<file path="src/rtl/imem_loader_pkg.sv">
// Shared types for the instruction-memory loader: FSM states and word geometry.
package imem_loader_pkg;

    localparam int BYTES_PER_WORD = 4;
    localparam int WORD_BITS      = BYTES_PER_WORD * 8;

    typedef enum logic [1:0] {
        IDLE  = 2'd0,
        RECV  = 2'd1,
        WRITE = 2'd2,
        DONE  = 2'd3
    } state_e;

    // Status bits carried by each state, packed as {byte_ready, busy, done, cpu_rst_n}.
    function automatic logic [3:0] status_of(state_e s);
        case (s)
            IDLE:    status_of = 4'b0001;
            RECV:    status_of = 4'b1100;
            WRITE:   status_of = 4'b0100;
            DONE:    status_of = 4'b0011;
            default: status_of = 4'b0001;
        endcase
    endfunction

endpackage

</file>
<file path="src/rtl/imem_loader_if.sv">
// Loader bus: load control, byte stream in, memory write port and core status out.
interface imem_loader_if #(
    parameter int DATA_WIDTH = 32,
    parameter int ADDR_WIDTH = 8
);
    logic                  start;
    logic [ADDR_WIDTH:0]   len;
    logic                  abort;
    logic                  byte_valid;
    logic [7:0]            byte_data;
    logic                  byte_ready;
    logic                  we;
    logic [DATA_WIDTH-1:0] waddr;
    logic [DATA_WIDTH-1:0] wdata;
    logic                  busy;
    logic                  done;
    logic                  err;
    logic                  cpu_rst_n;

    modport master (
        output start, len, abort, byte_valid, byte_data,
        input  byte_ready, we, waddr, wdata, busy, done, err, cpu_rst_n
    );

    modport slave (
        input  start, len, abort, byte_valid, byte_data,
        output byte_ready, we, waddr, wdata, busy, done, err, cpu_rst_n
    );
endinterface

</file>
<file path="src/rtl/imem_loader_byte_to_word.sv">
// Little-endian byte packer: shifts bytes in from the top and flags the fourth byte.
module byte_to_word
    import imem_loader_pkg::*;
(
    input  logic                 clk,
    input  logic                 rst,
    input  logic                 clr_i,
    input  logic                 byte_en_i,
    input  logic [7:0]           byte_i,
    output logic [WORD_BITS-1:0] word_o,
    output logic                 word_ready_o
);
    logic [WORD_BITS-1:0] sr_q, sr_d;
    logic [1:0]           cnt_q, cnt_d;

    always_comb begin
        sr_d  = sr_q;
        cnt_d = cnt_q;
        if (clr_i) begin
            sr_d  = '0;
            cnt_d = '0;
        end else if (byte_en_i) begin
            sr_d  = {byte_i, sr_q[WORD_BITS-1:8]};
            cnt_d = cnt_q + 2'd1;
        end
    end

    always_ff @(posedge clk) begin
        if (!rst) begin
            sr_q  <= '0;
            cnt_q <= '0;
        end else begin
            sr_q  <= sr_d;
            cnt_q <= cnt_d;
        end
    end

    // Word output is the post-acceptance value so the writer can latch it with the last byte.
    assign word_o       = sr_d;
    assign word_ready_o = byte_en_i & ~clr_i & (cnt_q == 2'(BYTES_PER_WORD - 1));

endmodule

</file>
<file path="src/rtl/imem_loader.sv">
// Streams program bytes into instruction memory while holding the core in reset.
//   state | meaning
//   IDLE  | waiting for start, core released
//   RECV  | collecting bytes of the current word
//   WRITE | one-cycle memory write of the assembled word
//   DONE  | load complete, done held until next start or abort
module imem_loader
    import imem_loader_pkg::*;
#(
    parameter int DATA_WIDTH = 32,
    parameter int ADDR_WIDTH = 8
) (
    input  logic         clk,
    input  logic         rst,
    imem_loader_if.slave bus
);
    localparam logic [ADDR_WIDTH:0] MAX_LEN = {1'b1, {ADDR_WIDTH{1'b0}}};

    state_e                state_q, state_d;
    logic [ADDR_WIDTH:0]   len_q;
    logic [ADDR_WIDTH:0]   word_cnt_q;
    logic                  we_q;
    logic [DATA_WIDTH-1:0] waddr_q;
    logic [DATA_WIDTH-1:0] wdata_q;
    logic                  busy_q, done_q, err_q;
    logic                  byte_ready_q, cpu_rst_n_q;

    logic                  start_ok;
    logic                  byte_en;
    logic                  word_ready;
    logic [WORD_BITS-1:0]  word;

    assign start_ok = bus.start & ~bus.abort & ((state_q == IDLE) | (state_q == DONE));
    assign byte_en  = bus.byte_valid & (state_q == RECV) & ~bus.abort;

    byte_to_word u_b2w (
        .clk          (clk),
        .rst          (rst),
        .clr_i        (bus.abort | start_ok),
        .byte_en_i    (byte_en),
        .byte_i       (bus.byte_data),
        .word_o       (word),
        .word_ready_o (word_ready)
    );

    always_comb begin
        state_d = state_q;
        if (bus.abort) begin
            state_d = IDLE;
        end else begin
            case (state_q)
                IDLE, DONE: begin
                    if (bus.start) begin
                        if (bus.len == '0)          state_d = DONE;
                        else if (bus.len > MAX_LEN) state_d = IDLE;
                        else                        state_d = RECV;
                    end
                end
                RECV:    if (word_ready) state_d = WRITE;
                WRITE:   state_d = ((word_cnt_q + 1'b1) == len_q) ? DONE : RECV;
                default: state_d = IDLE;
            endcase
        end
    end

    always_ff @(posedge clk) begin
        if (!rst) begin
            state_q      <= IDLE;
            len_q        <= '0;
            word_cnt_q   <= '0;
            we_q         <= 1'b0;
            waddr_q      <= '0;
            wdata_q      <= '0;
            busy_q       <= 1'b0;
            done_q       <= 1'b0;
            err_q        <= 1'b0;
            byte_ready_q <= 1'b0;
            cpu_rst_n_q  <= 1'b1;
        end else begin
            state_q <= state_d;
            {byte_ready_q, busy_q, done_q, cpu_rst_n_q} <= status_of(state_d);
            we_q    <= 1'b0;
            // Abort leaves err alone and never lets a half-built word reach memory.
            if (!bus.abort) begin
                if (start_ok) begin
                    if (bus.len == '0) begin
                        err_q <= 1'b0;
                    end else if (bus.len > MAX_LEN) begin
                        err_q <= 1'b1;
                    end else begin
                        len_q      <= bus.len;
                        word_cnt_q <= '0;
                        err_q      <= 1'b0;
                    end
                end else if (state_q == RECV && word_ready) begin
                    we_q    <= 1'b1;
                    waddr_q <= DATA_WIDTH'(word_cnt_q) << 2;
                    wdata_q <= DATA_WIDTH'(word);
                end else if (state_q == WRITE) begin
                    word_cnt_q <= word_cnt_q + 1'b1;
                end
            end
        end
    end

    assign bus.byte_ready = rst & byte_ready_q;
    assign bus.cpu_rst_n  = rst & cpu_rst_n_q;
    assign bus.we         = we_q;
    assign bus.waddr      = waddr_q;
    assign bus.wdata      = wdata_q;
    assign bus.busy       = busy_q;
    assign bus.done       = done_q;
    assign bus.err        = err_q;

endmodule

</file>
<file path="src/flat_wrapper.sv">
// flat-port wrapper written by rule: the top's interface ports become plain ports
module imem_loader_flat import imem_loader_pkg::*;
#(
    parameter int DATA_WIDTH = 32,
    parameter int ADDR_WIDTH = 8
)
  (clk, rst, bus_start, bus_len, bus_abort, bus_byte_valid, bus_byte_data, bus_byte_ready, bus_we, bus_waddr, bus_wdata, bus_busy, bus_done, bus_err, bus_cpu_rst_n);
  imem_loader_if #(.DATA_WIDTH(DATA_WIDTH), .ADDR_WIDTH(ADDR_WIDTH)) bus_i ();
  input  logic clk;
  input  logic rst;
  input wire logic [$bits(bus_i.start)-1:0] bus_start;
  input wire logic [$bits(bus_i.len)-1:0] bus_len;
  input wire logic [$bits(bus_i.abort)-1:0] bus_abort;
  input wire logic [$bits(bus_i.byte_valid)-1:0] bus_byte_valid;
  input wire logic [$bits(bus_i.byte_data)-1:0] bus_byte_data;
  output wire logic [$bits(bus_i.byte_ready)-1:0] bus_byte_ready;
  output wire logic [$bits(bus_i.we)-1:0] bus_we;
  output wire logic [$bits(bus_i.waddr)-1:0] bus_waddr;
  output wire logic [$bits(bus_i.wdata)-1:0] bus_wdata;
  output wire logic [$bits(bus_i.busy)-1:0] bus_busy;
  output wire logic [$bits(bus_i.done)-1:0] bus_done;
  output wire logic [$bits(bus_i.err)-1:0] bus_err;
  output wire logic [$bits(bus_i.cpu_rst_n)-1:0] bus_cpu_rst_n;
  assign bus_i.start = bus_start;
  assign bus_i.len = bus_len;
  assign bus_i.abort = bus_abort;
  assign bus_i.byte_valid = bus_byte_valid;
  assign bus_i.byte_data = bus_byte_data;
  assign bus_byte_ready = bus_i.byte_ready;
  assign bus_we = bus_i.we;
  assign bus_waddr = bus_i.waddr;
  assign bus_wdata = bus_i.wdata;
  assign bus_busy = bus_i.busy;
  assign bus_done = bus_i.done;
  assign bus_err = bus_i.err;
  assign bus_cpu_rst_n = bus_i.cpu_rst_n;
  imem_loader #(.DATA_WIDTH(DATA_WIDTH), .ADDR_WIDTH(ADDR_WIDTH)) u_core (.clk(clk), .rst(rst), .bus(bus_i));
endmodule
</file>
<file path="config.mk">
export PLATFORM = ihp-sg13g2
export DESIGN_NAME = imem_loader_flat
export DESIGN_NICKNAME = d
export VERILOG_FILES = /design/src/rtl/imem_loader_pkg.sv /design/src/rtl/imem_loader_if.sv /design/src/rtl/imem_loader_byte_to_word.sv /design/src/rtl/imem_loader.sv /design/src/flat_wrapper.sv
export SDC_FILE = /design/constraint.sdc
export NUM_CORES = 1
export LEC_CHECK = 0
export ABC_CLOCK_PERIOD_IN_PS = 1950
export BUFFER_PORTS_ARGS = -buffer_cell sg13g2_buf_2
export CAP_MARGIN = 20
export CORE_MARGIN = 30
export CORE_UTILIZATION = 30
export CTS_CLUSTER_DIAMETER = 120
export CTS_CLUSTER_SIZE = 4
export DETAILED_ROUTE_END_ITERATION = 6
export HOLD_SLACK_MARGIN = 0.08
export PLACE_DENSITY_LB_ADDON = 0.2
export SLEW_MARGIN = 25
export SYNTH_ARGS = -nofsm -noshare
export SYNTH_HDL_FRONTEND = slang
export SYNTH_SLANG_ARGS = --single-unit
</file>
<file path="constraint.sdc">
create_clock -name clk -period 1.95 [get_ports clk]
set_input_delay 0.0975 -clock clk [delete_from_list [all_inputs] [get_ports clk]]
set_output_delay 0.0975 -clock clk [all_outputs]
set_load 0.1 [all_outputs]
</file>
After elaboration in Yosys (flattened, before gate mapping):

Cells that the tools add are included.

* bits in registers: 101
* output and inout port bits: 70
* logic and storage cells: 73

* add/subtract/negate cells: 2
* order comparisons: 1
* eq/ne operators: 11
* multiplexer cells: 18
* bitwise operators: 16
* reductions and logical operators: 12

Operators by type and width (count)
* $mux W32: 2
* $mux W9: 5
* $pmux W4 S4: 1
* $eq A2 B2 Y1 const B: 5
* $mux W2: 5
* $add A9 B1 Y9 const B: 1
* $eq A9 B9 Y1: 1
* $gt A9 B9 Y1 const B: 1
* $logic_not A9 Y1: 1
* $and A1 B1 Y1: 8
* $not A1 Y1: 6
* $pmux W2 S3: 1
* $reduce_and A5 Y1: 1
* $eq A2 B1 Y1 const B: 2
* $logic_not A2 Y1: 2
* $mux W1: 4
* $ne A2 B2 Y1 const B: 2
* $reduce_and A4 Y1: 1
* $reduce_or A2 Y1: 2
* $reduce_and A3 Y1: 1
* $reduce_or A3 Y1: 1
* $add A2 B1 Y2 const B: 1
* $ne A2 B1 Y1 const B: 1
* $or A1 B1 Y1: 2
* 3 further kinds: 3

Longest topological paths before layout:

Gate-level depths: netlist of the first run.

* word-level depth: 12
* depth in mapped cells: 9

By module:

Synthesis of the first run repeated with hierarchy kept, for this count alone.

* cell total of the unflattened synthesis: 527
* area, all modules: 9647.1 µm²

By module, submodules not included
* imem_loader: instances 1, cells each 376, area an instance 6413.8 µm²
* byte_to_word: instances 1, cells each 151, area an instance 3233.3 µm²

Worst setup path after synthesis of the first run:

Ideal clock, no wire load.

* kind: register to register
* from: register u_core.word_cnt_q[1]
* to: register u_core.cpu_rst_n_q
* library setup time: 0.122 ns
* data arrival time: 1.337 ns
* data required time: 1.828 ns
* slack: 0.490 ns
* cell stages (with the launch flop): 10
* path buffers: 3
* clock period less this slack: 1.460 ns
* cells stage by stage: dfrbpq_1 buf_16 and4_1 buf_8 nand4_1 mux2_1 or3_1 o21ai_1 buf_4 mux2_1

* cells in the longest elaborated chain, start to end: 7
* elaborated cells between the ends (all ways): 10

Ends and longest elaborated chain
* start: declaration: line imem_loader.sv:21 `logic [ADDR_WIDTH:0] word_cnt_q;`
* start signal: assignment: line imem_loader.sv:100 `word_cnt_q <= word_cnt_q + 1'b1;`
* $add A9 B1 Y9 (*): line imem_loader.sv:60 `WRITE: state_d = ((word_cnt_q + 1'b1) == len_q) ? DONE : RECV;`
* $eq A9 B9 Y1 (*): line imem_loader.sv:60
* $mux W2 (*): line imem_loader.sv:60
* $pmux W2 S3 (*): line imem_loader.sv:51 `case (state_q)`
* $mux W2 (*): line imem_loader.sv:48 `if (bus.abort) begin`
* $eq A2 B2 Y1 (tied with other cells): line imem_loader_pkg.sv:16 `case (s)`
* $pmux W4 S4 (*): line imem_loader_pkg.sv:16
* end signal: assignment: line imem_loader.sv:81 `{byte_ready_q, busy_q, done_q, cpu_rst_n_q} <= status_of(state_d);`
* end: declaration: line imem_loader.sv:26 `logic byte_ready_q, cpu_rst_n_q;`

Mark *: on every way between the ends. The rest lies on a longest branch, timed or not.
A chain may end at the register's enable or synchronous reset.

Worst setup path in the final report of the first run:

* from: input port bus_len[5]
* to: register u_core.len_q[4]

* cells in the longest elaborated chain, start to end: 3
* elaborated cells between the ends (all ways): 5

Ends and longest elaborated chain
* start: declaration: line flat_wrapper.sv:12 `input wire logic [$bits(bus_i.len)-1:0] bus_len;`
* $gt A9 B9 Y1 / $logic_not A9 Y1 (equally long branches): line imem_loader.sv:88, imem_loader.sv:86
* $not A1 Y1 (no source line)
* $reduce_and A4 Y1 (no source line) (*)
* end signal: assignment: line imem_loader.sv:91 `len_q <= bus.len;`
* end: declaration: line imem_loader.sv:20 `logic [ADDR_WIDTH:0] len_q;`

Marks and branches as above.

==> results of run 1 <==
==> stage by stage <==
step | cell area (um^2) | hold WS, ns
final | 10600 | 0.115
after global routing | 10600 | 0.116
after CTS | 10600 | 0.110
after detailed placement | 9540 | 0.287
after global placement | 9540 | 0.287
after floorplan | 9320 | 0.203
==> final timing paths <==
kind / end / cells after the start / from
setup / recovery: u_core.len_q[4]$_SDFFE_PN0P_ / 9 / bus_len[5]
hold / removal: u_core.u_b2w.sr_q[31]$_SDFF_PN0_ / 4 / bus_byte_data[7]
setup reg to reg: u_core.cpu_rst_n_q$_SDFF_PN1_ / 6 / u_core.word_cnt_q[1]$_SDFFE_PN0P_
hold reg to reg: u_core.u_b2w.sr_q[9]$_SDFF_PN0_ / 2 / u_core.u_b2w.sr_q[9]$_SDFF_PN0_
==> final cells by class <==
class                      instances  area (um^2)
clock buffer                      17          749
fill                            1777        17300
timing repair buffer             120         1160
clock inverter                     3         16.3
inverter                           6         32.7
tie                              116          842
multi-input combinational        308         3250
sequential                        93         4560
==> sequential cells by signal, summed over array words and instances, names as in the netlist, 2 cells and up <==
signal,count
u_core.bus.wdata,32
u_core.u_b2w.sr_q,24
u_core.bus.waddr,9
u_core.len_q,9
u_core.word_cnt_q,9
u_core.state_q,2
u_core.u_b2w.cnt_q,2
==> worst min-delay path: stages <==
cell and delay, ns:
buf_2 0.07, mux2_1 0.11, nand3_1 0.06, nor2_1 0.04
==> routing by layer <==
layer / track usage, % / vias up / wire (um) / share of wire (%)
Metal5: 0 / - / 0 / 0
Metal4: 0 / 0 / 161 / 0.96
Metal1: - / 1889 / - / -
Metal2: 10.6 / 1474 / 8730 / 52
Metal3: 7.62 / 18 / 7950 / 47
==> report_power, final <==
| group | internal, mW | total, mW | switching, mW |
|---|---|---|---|
| Sequential | 2.59 | 2.60 | 0.00631 |
| Combinational | 0.0562 | 0.229 | 0.173 |
| Clock | 1.23 | 1.81 | 0.577 |
| Total | 3.88 | 4.64 | 0.756 |
==> repair_timing <==
action | CTS | global route
hold buffers | 18 | 0
hold endpoints to repair | 24 | 0
resized for setup | 0 | 0
==> cell usage after synthesis, drive strengths merged <==
master  instances
dfrbpq         93
and2           61
nand2          60
buf            59
mux2           51
a21oi          34
nor2           23
o21ai          17
nand3           9
nor2b           9
inv             6
nand4           6
a22oi           4
nand2b          4
nand3b          4
or3             4
xnor2           4
xor2            4
a221oi          3
or2             3
a21o            2
and4            2
nor3            2
nor4            2
tiehi           1
tielo           1
==> cell usage in the layout (no fill, tap or decap), drive strengths merged <==
master / netlist / final
a221oi: 3 / 3
dfrbpq: 93 / 93
and2: 61 / 61
tiehi: 1 / 93
a21oi: 34 / 34
xnor2: 4 / 4
nor2b: 9 / 9
nor4: 2 / 2
inv: 6 / 9
nor3: 2 / 2
tielo: 1 / 23
nand2: 60 / 60
nand2b: 4 / 4
mux2: 51 / 51
nor2: 23 / 23
or3: 4 / 4
a21o: 2 / 2
nand4: 6 / 6
buf: 59 / 119
nand3: 9 / 9
dlygate4sd3: 0 / 18
nand3b: 4 / 4
and4: 2 / 2
a22oi: 4 / 4
xor2: 4 / 4
or2: 3 / 3
o21ai: 17 / 17
==> logic make-up after synthesis <==
family | Yosys count | share of synthesized area, %
AOI/OAI and AO/OA | 60 | 6.77
other | 2 | 0.171
muxes | 51 | 11.0
buffers and inverters | 65 | 8.01
and+or+nand+nor | 189 | 19.1
xor gates and xnor gates | 8 | 1.37
DFF | 93 | 53.6
==> metrics.txt, run 1 <==
CTS tree built; Iter 0 DRT Violations roughly 130; post-CTS setup buffers 0; GRT Util Overall around 4.5%; Max Cap Viol 0; Post-Syn Area around 8500 um^2; clock transition at the registers of the reported paths around 0.03 ns; Pwr Density 438 nW/um^2; sequential area share after synthesis 53.6%; critical path type input port to flip-flop; Die Area 52,100 um^2; Chip Width between 200 and 250 um; LEAKAGE around 1100 nW; area grow syn2layout 24.7%; DRT Wirelength ~17,000 um; Critical Path AT approximately 1.9 ns; CP top delay family buffers and inverters; CP peak stage delay about 0.37 ns; initial antenna violation count 0; ratio of cells with drive above 1 in the final layout around 14%; dpl ws around 0.21 ns; #FFs+latches synth 93; CTS sink cnt 93; tap cells 0; Num CTS Buffers 17; Initial DRT Pass Iterations 4; Pins Over Slew Limit 0; Placer Congestion about 0.53; Crit path buffers/inverters 4; vias in the first global route 3,708; worst setup margin between 0.15 and 0.2 ns; first-pass GRT wire length approximately 26,000 um; total DRC errors in the routed layout 0; Port Buf Inserts a little under 70; DR vias roughly 3,400; largest net degree at the start of global routing 17; # diodes 0; status complete, but fails checks; post-synthesis cell type count 32; Final Cycle Share a little over 90%; post-synth top area cell dfrbpq_1; Root Buffer buf_8; average cell area after synthesis approximately 18 um^2; final hold vios 0; CP Data Required Time between 2 and 2.5 ns; nets just under 700; Slowest-stage cell, CP dlygate4sd3_1; I/O pin count ~90; maximum buffer depth of the clock tree 2; worst-margin pin slew between 0.3 and 0.4 ns; grt total ovfl 0; Routed WL per cell about 25 um; Finished Layout Cells 663; Post-DP HPWL between 10,000 and 15,000 um; Inst Count DP 625; max_slew headroom around 86%; synth top area cells dfrbpq_1 (54%), mux2_1 (10%), and2_1 (6.3%), nand2_1 (5.1%), buf_1 (4.2%); Synth warnings 1; final-report setup violation count 0; DIE HEIGHT about 230 um; CP Launch Type input port; final core utilization a little under two fifths; core region area ~28,000 um^2; top cell type's share of synthesized area a little over half; RSZ-0062 raised after global routing no; critical path, cell by cell dlygate4sd3_1, buf_2, nor4_1, nand3_1, nand3b_1, buf_1, mux2_1, and2_1, dlygate4sd3_1; Clk Latency, worst-skew pair 0.31 ns; Initial Utilization a little under a third; max-fanout violation count 1; Crit path top cell by count dlygate4sd3_1; clock skew 0.0120 ns; Tmin final 1.77 ns; worst hold path type input port to flip-flop; Crit Path Max Fanout 6; failing checks max-fanout violations; # H-tree levels 4; maximum vdd drop roughly 6000 uV; setup TNS 0 ns; Total Power around 4.6 mW; row count 44; flop2flop setup slack around 0.22 ns; CP Capture Type flip-flop; cells after synthesis 468; highest clock rate 566 MHz; ANT nets after route 0; DR vias/cell around 5.1
(Power assumes the default switching activity.)
==> run 2, diff against run 1 <==
--- a/config.mk
+++ b/config.mk
@@ -5,6 +5,7 @@
 export SDC_FILE = /design/constraint.sdc
 export NUM_CORES = 1
 export LEC_CHECK = 0
+export ABC_AREA = 1
 export ABC_CLOCK_PERIOD_IN_PS = 1950
 export BUFFER_PORTS_ARGS = -buffer_cell sg13g2_buf_2
 export CAP_MARGIN = 20
==> run 2 against run 1 <==
Effect of this change:
- the run still ends with max-fanout violations unresolved
- sequential share of layout area increased by 1.7 points
- core utilization increased by 1.8 points
- wire length increased by 8.7%
- count of clock-buffer cells in the layout unchanged
- via count increased by 15%
- worst hold slack improved by 0.050 ns
- die area decreased by 0.18%
- setup slack improved by 0.15 ns
- synthesized area decreased by 0.23%
- register-to-register slack improved by 0.14 ns
- critical endpoint is now u_core.bus.wdata[2]$_SDFFE_PN0P_
- largest cell class unchanged
- highest routed layer unchanged
==> metrics.txt, run 2 <==
status complete, but fails checks (unchanged); failing checks max-fanout violations (unchanged); highest clock rate 619 MHz (was 566 MHz); row count 44 (unchanged); worst-margin pin slew 0.248 ns (was 0.355 ns); CP peak stage delay 0.36 ns (was 0.37 ns); critical path, cell by cell dlygate4sd3_1, buf_2, nor2b_1, nand2_1, buf_1, inv_1, buf_1, buf_1, a21oi_1, o21ai_1, a21oi_1 (was dlygate4sd3_1, buf_2, nor4_1, nand3_1, nand3b_1, buf_1, mux2_1, and2_1, dlygate4sd3_1); Chip Width 228 um (about the same); average cell area after synthesis 16.0 um^2 (was 18.2 um^2); post-CTS sizing 0 (unchanged); LEAKAGE 1100 nW (was 1140 nW); Slowest-stage cell, CP dlygate4sd3_1 (unchanged); top cell type's share of synthesized area 58.4% (was 53.6%); worst hold path type input port to flip-flop (unchanged); sequential area share after synthesis 58.4% (was 53.6%); hold worst-path end u_core.u_b2w.cnt_q[1]$_SDFFE_PP0P_ (was u_core.u_b2w.sr_q[31]$_SDFF_PN0_); setup TNS 0 ns (unchanged); critical path type input port to flip-flop (unchanged); grt total ovfl 0 (unchanged); Iter 0 DRT Violations 141 (was 129); fill cell count 1,779 (was 1,777); Pins Over Slew Limit 0 (unchanged); first-pass GRT wire length 27,900 um (was 25,800 um); most frequent cell after synthesis dfrbpq_1 (unchanged); DR vias/cell 5.07 (was 5.10); # H-tree levels 4 (unchanged); CP Capture Type flip-flop (unchanged); Port Buf Inserts 68 (unchanged); nets 777 (was 684); DRT Wirelength 18,300 um (was 16,800 um); Post-DP Area 9960 um^2 (was 9540 um^2); clock skew 0.0162 ns (was 0.0120 ns); Post-DP HPWL 14,700 um (was 13,500 um); maximum buffer depth of the clock tree 2 (unchanged); Die Area 52,000 um^2 (was 52,100 um^2); final core utilization 39.8% (was 37.9%); worst reg2reg startpoint u_core.state_q[0]$_SDFF_PN0_ (was u_core.word_cnt_q[1]$_SDFFE_PN0P_); Routed WL per cell 24.0 um (was 25.4 um); area grow syn2layout 30.7% (was 24.7%); CTS tree built (unchanged); max_slew headroom 90.1% (was 85.9%); FF-to-FF path depth 11 (was 6); final hold vios 0 (unchanged); final-report setup violation count 0 (unchanged); Tmin final 1.62 ns (was 1.77 ns); Crit path top cell by count buf_1 (was dlygate4sd3_1); Most used DFF post-synth dfrbpq_1 (unchanged); Initial Utilization 30.4% (about the same); GRT Util Overall 4.79% (was 4.48%); Pwr Density 447 nW/um^2 (was 438 nW/um^2); Initial DRT Pass Iterations 4 (unchanged); # diodes 0 (unchanged); Clk Latency, worst-skew pair 0.31 ns (about the same); Post-Syn Area 8480 um^2 (was 8500 um^2); Commonest cells post-synth dfrbpq_1 (101), o21ai_1 (85), a21oi_1 (76), inv_1 (59), nor2_1 (58) (was dfrbpq_1 (93), nand2_1 (60), and2_1 (59), buf_1 (49), mux2_1 (48)); vias in the first global route 4,182 (was 3,708); #FFs+latches synth 101 (was 93); synth top area cells dfrbpq_1 (58%), o21ai_1 (9.1%), a21oi_1 (8.1%), nor2_1 (5.0%), buf_1 (4.1%) (was dfrbpq_1 (54%), mux2_1 (10%), and2_1 (6.3%), nand2_1 (5.1%), buf_1 (4.2%)); ratio of cells with drive above 1 in the final layout 13.4% (was 13.7%); Final Cycle Share 82.8% (was 90.5%); Design Area, Final 11,100 um^2 (was 10,600 um^2); RSZ-0062 raised after global routing no (unchanged); Critical Path AT 1.78 ns (was 1.94 ns); maximum vdd drop 5130 uV (was 5970 uV); I/O pin count 92 (unchanged); CP top delay family buffers and inverters (unchanged); Synth warnings 1 (unchanged); hold buffer count at cts 13 (was 18); core region area 27,900 um^2 (about the same); CP Launch Type input port (unchanged); DIE HEIGHT 228 um (about the same); Placer Congestion 0.526 (was 0.527); Root Buffer buf_8 (unchanged); ANT nets after route 0 (unchanged); flop2flop setup slack 0.36 ns (was 0.22 ns); max-fanout violation count 1 (unchanged); tap cells 0 (unchanged); CTS sink cnt 101 (was 93); Num CTS Buffers 17 (unchanged); Crit Path Max Fanout 8 (was 6); clock transition at the registers of the reported paths 0.03 ns (about the same); total DRC errors in the routed layout 0 (unchanged); Max Cap Viol 0 (unchanged); post-CTS setup buffers 0 (unchanged); CP Data Required Time 2.11 ns (was 2.13 ns); post-synthesis cell type count 27 (was 32); highest-count cells in the layout ignoring fill and taps dfrbpq_1 (101), tiehi (101), o21ai_1 (85) (was dfrbpq_1 (93), tiehi (93), buf_2 (68)); Crit path buffers/inverters 6 (was 4); cells after synthesis 529 (was 468); r2r endpoint u_core.bus.wdata[13]$_SDFFE_PN0P_ (was u_core.cpu_rst_n_q$_SDFF_PN1_); DR vias 3,872 (was 3,381); hold_ws 0.165 ns (was 0.115 ns); Hold Startpoint bus_byte_valid (was bus_byte_data[7]); Hold Path Cell Cnt 6 (was 4); initial antenna violation count 0 (unchanged); largest net degree at the start of global routing 17 (unchanged); post-synth top area cell dfrbpq_1 (unchanged)
run 2: routing by layer:
layer / wire, um / vias up / global-route usage (%)
Metal3: 8290 / 33 / 7.97
Metal1: - / 2145 / -
Metal2: 9870 / 1694 / 11.6
Metal4: 138 / 0 / 0
Metal5: 0 / - / 0
run 2: worst max-delay path by stage:
stage	from	to	cells past startpoint
after floorplan	u_core.word_cnt_q[0]$_SDFFE_PN0P_	u_core.cpu_rst_n_q$_SDFF_PN1_	12
after global placement	u_core.state_q[0]$_SDFF_PN0_	u_core.bus.wdata[4]$_SDFFE_PN0P_	11
after detailed placement	u_core.state_q[0]$_SDFF_PN0_	u_core.bus.wdata[13]$_SDFFE_PN0P_	11
after CTS	bus_abort	u_core.bus.wdata[2]$_SDFFE_PN0P_	11
after global routing	u_core.state_q[0]$_SDFF_PN0_	u_core.bus.wdata[4]$_SDFFE_PN0P_	11
final	bus_abort	u_core.bus.wdata[2]$_SDFFE_PN0P_	11
run 2: layout make-up:
class                           count  area (um^2)  share of cell area [%]
Clock inverter                     11         59.9                   0.540
Timing Repair Buffer              136         1290                    11.6
Clock buffer                       17          749                    6.76
Tie cell                          124          900                    8.12
Inverter                           61          336                    3.03
Sequential cell                   101         4950                    44.6
Multi-Input combinational cell    314         2800                    25.3
run 2: worst register-to-register path, delay by kind of cell, from the launching register on:
kind	cells	stage delay, ns
AND/OR/NAND/NOR	3	0.43
flip-flops	1	0.17
buffers and inverters	5	0.56
AO/OA/AOI/OAI	3	0.29
run 2: metrics by stage:
step | std cells | total power, mW | worst slack, ns
after global routing | 764 | 5.10 | 0.0885
after detailed placement | 717 | 3.08 | 0.357
final | 764 | 4.96 | 0.335
after floorplan | 651 | 3.04 | 0.689
after global placement | 717 | 3.08 | 0.381
after CTS | 758 | 4.99 | 0.332
run 2: power by group:
part,switching (mW),internal [mW]
logic,0.196,0.0579
clock network,0.630,1.25
registers,0.00445,2.82
total,0.830,4.12
run 2: logic make-up (layout without fill, tap and decap cells):
kind of cell / after synthesis / in the layout / share of synthesized area, %
AO/OA/AOI/OAI: 178 / 178 / 19.7
AND/OR/NAND/NOR: 131 / 131 / 12.5
buffers and inverters: 112 / 225 / 8.39
flip-flops: 101 / 101 / 58.4
XOR/XNOR: 5 / 5 / 0.856
other: 2 / 124 / 0.171
